--- src/rtl/puzzle_move_engine.sv ---
// Sliding-tile puzzle engine: load/scan for the blank, then edge-triggered moves.
// Optional single-step undo history is built when PUZZLE_UNDO_EN is defined.
module puzzle_move_engine #(
  parameter int ROWS   = 3,
  parameter int COLS   = 3,
  parameter int CELL_W = 4,
  parameter int CNT_W  = 10
) (
  input  logic                          clk,
  input  logic                          rst_n,
  input  logic                          load,
  input  logic [ROWS*COLS*CELL_W-1:0]   board_in,
  input  logic                          l,
  input  logic                          r,
  input  logic                          u,
  input  logic                          d,
  input  logic                          undo,
  output logic [ROWS*COLS*CELL_W-1:0]   board_out,
  output logic [$clog2(ROWS*COLS)-1:0]  blank_idx,
  output logic                          ready,
  output logic                          move_pulse,
  output logic                          illegal,
  output logic                          no_blank,
  output logic                          solved,
  output logic [CNT_W-1:0]              move_count
);
  localparam int N  = ROWS * COLS;
  localparam int IW = $clog2(N);
  localparam int BW = N * CELL_W;

  typedef enum logic [1:0] {
    S_IDLE,
    S_SCAN,
    S_READY
  } state_t;

  // Opposite direction is the encoding with bit 0 flipped.
  typedef enum logic [1:0] {
    D_L = 2'd0,
    D_R = 2'd1,
    D_U = 2'd2,
    D_D = 2'd3
  } dir_t;

  state_t           r_state, w_state_nxt;
  logic [BW-1:0]    r_board, w_board_nxt;
  logic [IW-1:0]    r_blank, w_blank_nxt;
  logic [IW-1:0]    r_k, w_k_nxt;
  logic [CNT_W-1:0] r_cnt, w_cnt_nxt;
  logic             r_pulse, w_pulse_nxt;
  logic             r_ill, w_ill_nxt;
  logic             r_nob, w_nob_nxt;
  logic             r_solved, w_solved_nxt;
  logic             r_l_q, r_r_q, r_u_q, r_d_q;
  logic             w_l_re, w_r_re, w_u_re, w_d_re;
  logic             w_fire, w_is_undo, w_legal, w_hist_ok;
  dir_t             w_dir;
  int               w_row, w_col, w_nb;

`ifdef PUZZLE_UNDO_EN
  logic r_undo_q, w_undo_re;
  logic r_hist_v, w_hist_v_nxt;
  dir_t r_hist_dir, w_hist_dir_nxt;

  assign w_undo_re = undo & ~r_undo_q;
  assign w_hist_ok = !w_is_undo || r_hist_v;
`else
  logic w_unused;

  assign w_unused  = undo;
  assign w_hist_ok = 1'b1;
`endif

  assign w_l_re = l & ~r_l_q;
  assign w_r_re = r & ~r_r_q;
  assign w_u_re = u & ~r_u_q;
  assign w_d_re = d & ~r_d_q;

  function automatic logic is_solved(input logic [BW-1:0] b);
    logic ok;
    ok = 1'b1;
    for (int k = 0; k < N; k++) begin
      if (k == N - 1) begin
        if (b[k*CELL_W +: CELL_W] != '0) ok = 1'b0;
      end else if (b[k*CELL_W +: CELL_W] != CELL_W'(k + 1)) begin
        ok = 1'b0;
      end
    end
    return ok;
  endfunction

  always_comb begin
    w_fire    = 1'b1;
    w_is_undo = 1'b0;
    w_dir     = D_L;
    if (w_l_re) w_dir = D_L;
    else if (w_r_re) w_dir = D_R;
    else if (w_u_re) w_dir = D_U;
    else if (w_d_re) w_dir = D_D;
`ifdef PUZZLE_UNDO_EN
    else if (w_undo_re) begin
      w_is_undo = 1'b1;
      w_dir     = dir_t'(r_hist_dir ^ 2'b01);
    end
`endif
    else w_fire = 1'b0;
  end

  always_comb begin
    w_row = int'(r_blank) / COLS;
    w_col = int'(r_blank) % COLS;
    unique case (w_dir)
      D_L: begin
        w_legal = (w_col != 0);
        w_nb    = int'(r_blank) - 1;
      end
      D_R: begin
        w_legal = (w_col != COLS - 1);
        w_nb    = int'(r_blank) + 1;
      end
      D_U: begin
        w_legal = (w_row != 0);
        w_nb    = int'(r_blank) - COLS;
      end
      default: begin
        w_legal = (w_row != ROWS - 1);
        w_nb    = int'(r_blank) + COLS;
      end
    endcase
  end

  always_comb begin
    w_state_nxt = r_state;
    w_board_nxt = r_board;
    w_blank_nxt = r_blank;
    w_k_nxt     = r_k;
    w_cnt_nxt   = r_cnt;
    w_nob_nxt   = r_nob;
    w_pulse_nxt = 1'b0;
    w_ill_nxt   = 1'b0;
`ifdef PUZZLE_UNDO_EN
    w_hist_v_nxt   = r_hist_v;
    w_hist_dir_nxt = r_hist_dir;
`endif
    if (load) begin
      w_state_nxt = S_SCAN;
      w_board_nxt = board_in;
      w_k_nxt     = '0;
      w_cnt_nxt   = '0;
      w_nob_nxt   = 1'b0;
`ifdef PUZZLE_UNDO_EN
      w_hist_v_nxt = 1'b0;
`endif
    end else begin
      unique case (r_state)
        S_SCAN: begin
          if (r_board[int'(r_k)*CELL_W +: CELL_W] == '0) begin
            w_blank_nxt = r_k;
            w_state_nxt = S_READY;
          end else if (r_k == IW'(N - 1)) begin
            w_nob_nxt   = 1'b1;
            w_state_nxt = S_IDLE;
          end else begin
            w_k_nxt = r_k + 1'b1;
          end
        end
        S_READY: begin
          if (w_fire) begin
            if (!w_legal || !w_hist_ok) begin
              w_ill_nxt = 1'b1;
            end else begin
              w_board_nxt[int'(r_blank)*CELL_W +: CELL_W] =
                r_board[w_nb*CELL_W +: CELL_W];
              w_board_nxt[w_nb*CELL_W +: CELL_W] = '0;
              w_blank_nxt = IW'(w_nb);
              w_pulse_nxt = 1'b1;
              if (!w_is_undo && r_cnt != '1) w_cnt_nxt = r_cnt + 1'b1;
`ifdef PUZZLE_UNDO_EN
              w_hist_v_nxt   = !w_is_undo;
              w_hist_dir_nxt = w_dir;
`endif
            end
          end
        end
        default: ;
      endcase
    end
    w_solved_nxt = (w_state_nxt == S_READY) && is_solved(w_board_nxt);
  end

  always_ff @(posedge clk or negedge rst_n) begin
    if (!rst_n) begin
      r_state  <= S_IDLE;
      r_board  <= '0;
      r_blank  <= '0;
      r_k      <= '0;
      r_cnt    <= '0;
      r_pulse  <= 1'b0;
      r_ill    <= 1'b0;
      r_nob    <= 1'b0;
      r_solved <= 1'b0;
      r_l_q    <= 1'b0;
      r_r_q    <= 1'b0;
      r_u_q    <= 1'b0;
      r_d_q    <= 1'b0;
    end else begin
      r_state  <= w_state_nxt;
      r_board  <= w_board_nxt;
      r_blank  <= w_blank_nxt;
      r_k      <= w_k_nxt;
      r_cnt    <= w_cnt_nxt;
      r_pulse  <= w_pulse_nxt;
      r_ill    <= w_ill_nxt;
      r_nob    <= w_nob_nxt;
      r_solved <= w_solved_nxt;
      r_l_q    <= l;
      r_r_q    <= r;
      r_u_q    <= u;
      r_d_q    <= d;
    end
  end

`ifdef PUZZLE_UNDO_EN
  always_ff @(posedge clk or negedge rst_n) begin
    if (!rst_n) begin
      r_undo_q   <= 1'b0;
      r_hist_v   <= 1'b0;
      r_hist_dir <= D_L;
    end else begin
      r_undo_q   <= undo;
      r_hist_v   <= w_hist_v_nxt;
      r_hist_dir <= w_hist_dir_nxt;
    end
  end
`endif

  assign board_out  = r_board;
  assign blank_idx  = r_blank;
  assign ready      = (r_state == S_READY);
  assign move_pulse = r_pulse;
  assign illegal    = r_ill;
  assign no_blank   = r_nob;
  assign solved     = r_solved;
  assign move_count = r_cnt;

endmodule

--- config.mk ---
export PLATFORM = ihp-sg13g2
export DESIGN_NAME = puzzle_move_engine
export DESIGN_NICKNAME = d
export VERILOG_FILES = /design/src/rtl/puzzle_move_engine.sv
export SDC_FILE = /design/constraint.sdc
export NUM_CORES = 1
export LEC_CHECK = 0
export BUFFER_PORTS_ARGS = -buffer_cell sg13g2_buf_2
export CORE_UTILIZATION = 60
export CTS_CLUSTER_SIZE = 4
export DETAILED_ROUTE_END_ITERATION = 6
export GPL_TIMING_DRIVEN = 0
export PLACE_DENSITY = 0.93
export SETUP_SLACK_MARGIN = 0.02
export SLEW_MARGIN = 15
export SYNTH_ARGS = -nofsm -noshare
export SYNTH_HDL_FRONTEND = slang
export SYNTH_SLANG_ARGS = --single-unit
--- constraint.sdc ---
create_clock -name clk -period 6.05 [get_ports clk]
set_clock_uncertainty 0.2 [all_clocks]
set_input_delay 0.605 -clock clk [delete_from_list [all_inputs] [get_ports clk]]
set_output_delay 0.605 -clock clk [all_outputs]
set_load 0.02 [all_outputs]
* Word level (Yosys, flattened, before mapping)
Cells that the tools add are included.
Storage, ports and cells: register bits 64, latch bits 0, memory bits (writable) 0, ROM bits 0, input bits 44, output and inout port bits 55, memories kept 0
Operators by class: add/sub/neg operators 8, $mul 0, div/mod/pow operators 2, magnitude comparators 0, equal/unequal tests 22, shift-type cells 6, multiplexer cells 54, bitwise operators 9, reduce and logical (&&, ||, !) cells 17
Operator list (number):
- $mux 36 | 4
- $pmux 30 s3 | 1
- $bwmux 36 | 2
- $shift 4x33->36 const A | 2
- $ne 32x3->1 const B | 2
- $reduce_bool 32->1 | 2
- $mux 10 | 5
- $shiftx 36x32->4 | 1
- $shiftx 36x7->4 | 1
- $shiftx 4x33->36 | 1
- $shiftx 4x33->36 const A | 1
- $neg 32->33 | 1
- $neg 6->33 | 1
- $div 5x3->32 const B | 1
- $mod 5x3->32 const B | 1
- $mux 4 | 7
- $mux 1 | 25
- $mux 2 | 8
- $ne 4x3->1 const B | 4
- $reduce_bool 2->1 | 7
- $add 10x1->10 const B | 1
- $ne 10x10->1 const B | 1
- $ne 4x2->1 const B | 2
- $pmux 4 s2 | 1
- other kinds (22) | 36

* Longest topological paths before layout
word-level depth 27, gate-level depth with buffers 15, gate-level depth less buffers 13

* Least setup slack after synthesis
Ideal clock, no wire load.
path kind input to register, start input d, end register r_solved (netlist: solved), setup time 0.137 ns, arrival 2.215 ns, required time 5.713 ns, slack 3.499 ns, stages on the path 15, buffers on the path 4, path through nor2b_2 -> buf_8 -> a21oi_2 -> nor4_1 -> and2_1 -> buf_2 -> or2_1 -> buf_4 -> and2_1 -> buf_8 -> a21o_2 -> nand4_1 -> a221oi_1 -> nand4_1 -> nor4_2
On the way: longest elaborated chain between the ends 26, elaborated cells between the ends (all ways) 44
RTL lines:
- start, declared | RTL line 16 | input logic d,
- $and 1x1->1 (*) | RTL line 77 | assign w_d_re = d & ~r_d_q;
- parallel branches: the longest is 11 deep, another holds $neg 32->33
- $mux 36 (*) | RTL line 168 | if (w_fire) begin
- $mux 36 (*) | RTL line 155 | unique case (r_state)
- $mux 36 (*) | RTL line 145 | if (load) begin
- $ne 4x1->1 | RTL line 85 | end else if (b[k*CELL_W +: CELL_W] != CELL_W'(k + 1)) begin
- $mux 1 (8 in a row) | RTL line 85
- $mux 1 (*) | RTL line 84 | if (b[k*CELL_W +: CELL_W] != '0) ok = 1'b0;
- $logic_and 1x1->1 (*) | RTL line 188 | w_solved_nxt = (w_state_nxt == S_READY) && is_solved(w_board_nxt);
- named net w_solved_nxt | RTL line 53 | logic r_solved, w_solved_nxt;
- end signal, assigned | RTL line 215 | r_solved <= w_solved_nxt;
- end, declared | RTL line 53
Mark *: on every way through the listed nets, which the timed path passes. A chain may end at the register's enable or synchronous reset.

* Final worst setup path
start input l, end register r_solved (netlist: solved)
On the way: elaborated cells between the ends (all ways) 38
RTL lines:
- start, declared | RTL line 13 | input logic l,
- $and 1x1->1 (*) | RTL line 74 | assign w_l_re = l & ~r_l_q;
- parallel branches: the longest is 8 deep, another holds $neg 32->33
- $mux 36 (*) | RTL line 168
- $mux 36 (*) | RTL line 155
- $mux 36 (*) | RTL line 145
- named net w_board_nxt[20] | RTL line 46 | logic [BW-1:0] r_board, w_board_nxt;
- $ne 4x3->1 (*) | RTL line 85
- $mux 1 (*) (3 in a row) | RTL line 85
- $mux 1 (*) | RTL line 84
- $logic_and 1x1->1 (*) | RTL line 188
- named net w_solved_nxt | RTL line 53
Marked as above.

==> impl_metrics.yaml <==
detailed_routing:
  wire_per_inst_um: 35.4
  wl_metal4_um: 4470
  ant_nets: 0
  vias: 5858
  routed_wl_um: 26700
  drc: 0
  vias_per_cell: 7.77
  wl_metal3_um: 10400
  drt_iter0_drc: 932
  metal2Wirelength_um: 11400
  first_pass_iters: 5
grt:
  grt.total_usage_pct: 14.7
  antenna_found_initial: 0
  grt_pass1_wl_um: 39700
  grt_max_degree: 17
  grt-ovfl-total: 0
  grt_pass1_vias: 5470
timing:
  fmax_mhz: 293
  fin_crit_ns: 3.41
  rsz0062_at_grt: "no"
  worst_pin_slew_ns: 0.385
  fin_setup_tns_ns: 0
  hold_violations: 0
  hold_ws_ns: 0.0860
  relSlewSlack_pct: 84.6
  finalSetupViolCount: 0
  fin_crit_sh_pct: 56.4
  fanout_violations: 1
  drv_slew: 0
  worst_slack_ns: 2.64
setup_path:
  cp.arrival_ns: 3.40
  crit_start: "l"
  cp_max_fo: 8
  rrSetupSlack_ns: 2.66
  crit_type: "in -> reg"
  r2r_end: "solved"
  crit_path_end_kind: "flip-flop"
  cp_data_required_time_ns: 6.04
  r2r-start: "blank_idx[0]"
  setup.worst_path.start_class: "input port"
  reg2reg_depth: 16
power_and_ir_drop:
  power_frac_seq_pct: 36.2
  internal_power_mw: 1.19
  total_leakage_power_nw: 313
  ir_worst_vdd_v: 0.00366
  clock_power_share_pct: 17.1
  power.switching_mw: 0.711
  power_switching_share_pct: 37.4
  fin_total_pwr_mw: 1.90
  powerDensity_nw_per_um2: 184
  combPwrFrac_pct: 46.7
finish:
  final_layout_size_suffix_gt1_share_pct: 22.7
  nNetsFinal: 800
  stdcell_count: 754
  area_delta_synth_final_pct: 17.9
  antenna_cells: 0
  final_area_um2: 10300
  utilization_pct: 73.3
logic_synthesis:
  synth_area_um2: 8780
  synth_top_cells_by_count: "64 x dfrbpq_1, 56 x o21ai_1, 52 x nand2_1"
  syn_inst: 599
  yosys_register_bits: 64
  synth_most_common_cell: "dfrbpq_1"
  synth_top_cell_by_area: "dfrbpq_1"
  yosysTopAreaCellShare_pct: 35.7
  synth_top_flop_cell: "dfrbpq_1"
  ys_types: 42
  ys_seq_area_share_pct: 35.7
  synth_area_leaders: "dfrbpq_1 36%, o21ai_1 5.8%, mux4_1 4.3%, nand2_1 4.3%, a21oi_1 3.8%"
  synth_warnings: 1
  synth_nets: 643
  syn_area_per_cell_um2: 14.7
die:
  die_w_um: 156
  tap_cells: 0
  die_h_um: 156
  initial_core_util_pct: 62.2
  row_count: 31
  io_pins: 99
  die-area_um2: 24300
  design.core.area_um2: 14100
min_path:
  hold_end: "no_blank"
  min_path_type: "reg -> reg"
  hold_depth: 2
  hold_start: "no_blank"
cts:
  cts_sinks: 64
  ctsLongestPathBuffers: 2
  clock_latency_ns: 0.34
  cts_tree: "built"
  cts_buffers: 17
  cts.clk_slew.worst_paths_ns: 0.03
  htree_num_levels: 4
  post_cts_resized: 0
  hold_buffers: 0
  cts_setup_buffers: 0
  root_buffer: "buf_4"
placed_design:
  dpl_cell_area_um2: 9960
  dpl.hpwl_um: 20900
  pre_cts_ws_ns: 2.49
  placed_cells: 737
  gp_congestion: 0.619
  numPortBuffers: 97
flow_run:
  cap_violations: 0
status:
  violations: "max-fanout violations"
  status: "complete, but fails checks"
-- placed cells by master (no fill, tap or decap), types with 15 or more instances in the layout --
cell / instances
buf_2: 103
dfrbpq_1: 64
buf_1: 58
o21ai_1: 56
nand2_1: 52
nor2_1: 45
a21oi_1: 37
inv_1: 32
nand3_1: 29
a22oi_1: 27
buf_8: 26
and2_1: 20
nor4_1: 18
a221oi_1: 17
nor3_1: 16
a21o_1: 15
-- routing by layer --
| metal | global-route usage, % | up-vias | share of wire (%) |
|---|---|---|---|
| Metal2 | 35.5 | 2581 | 43 |
| Metal1 | - | 2523 | - |
| Metal4 | 4.62 | 88 | 17 |
| Metal5 | 0.0737 | - | 1.7 |
| Metal3 | 21.0 | 666 | 39 |
-- power by group through the flow --
stage          Combinational (mW)  Sequential [mW]  Clock, mW
3_3_place_gp                0.793            0.686          0
6_report                    0.888            0.687      0.325
2_1_floorplan               0.568            0.701          0
5_1_grt                     0.932            0.691      0.343
4_1_cts                     0.853            0.685      0.325
3_5_place_dp                0.845            0.688          0
-- registers in the layout (all words and copies together), names as in the netlist --
signal      cells
board_out      36
move_count     10
blank_idx       4
r_k             4
r_state         2
illegal         1
move_pulse      1
no_blank        1
r_d_q           1
r_l_q           1
r_r_q           1
r_u_q           1
solved          1
-- kinds of logic (layout without fill, tap and decap cells) --
logic type      count (synthesis)  after routing  synth area share [%]
simple gates                  267            267                  28.3
compound gates                156            156                  18.6
buf+inv                        78            233                  8.72
flops                          64             64                  35.7
mux                            20             20                  6.41
xor+xnor                       14             14                  2.31
-- final cells by class --
class	instances	area, um2
Inverter	35	207
Clock buffer	17	392
Fill cell	624	3770
Buffer	43	559
Sequential cell	64	3140
Multi-Input combinational cell	457	4880
Timing Repair Buffer	138	1180
-- worst max-delay path: stages --
cell and delay [ns]:
buf_2 0.07, nor2b_1 0.10, buf_4 0.10, buf_1 0.15
a21oi_2 0.10, xnor2_1 0.18, buf_8 0.13, buf_1 0.27
mux4_1 0.34, mux2_1 0.15, buf_8 0.08, buf_1 0.19
a22oi_1 0.16, a21oi_1 0.11, nor4_1 0.25, nand4_1 0.24
nor4_2 0.17
-- worst max-delay path by stage --
stage | slack [ns] | end | depth (start not counted)
final | 2.64 | solved | 17
after global placement | 2.98 | solved | 14
after CTS | 2.76 | solved | 16
after detailed placement | 2.49 | solved | 17
after global routing | 2.54 | solved | 17
after floorplan | 3.50 | solved | 15
(Power assumes the default switching activity.)
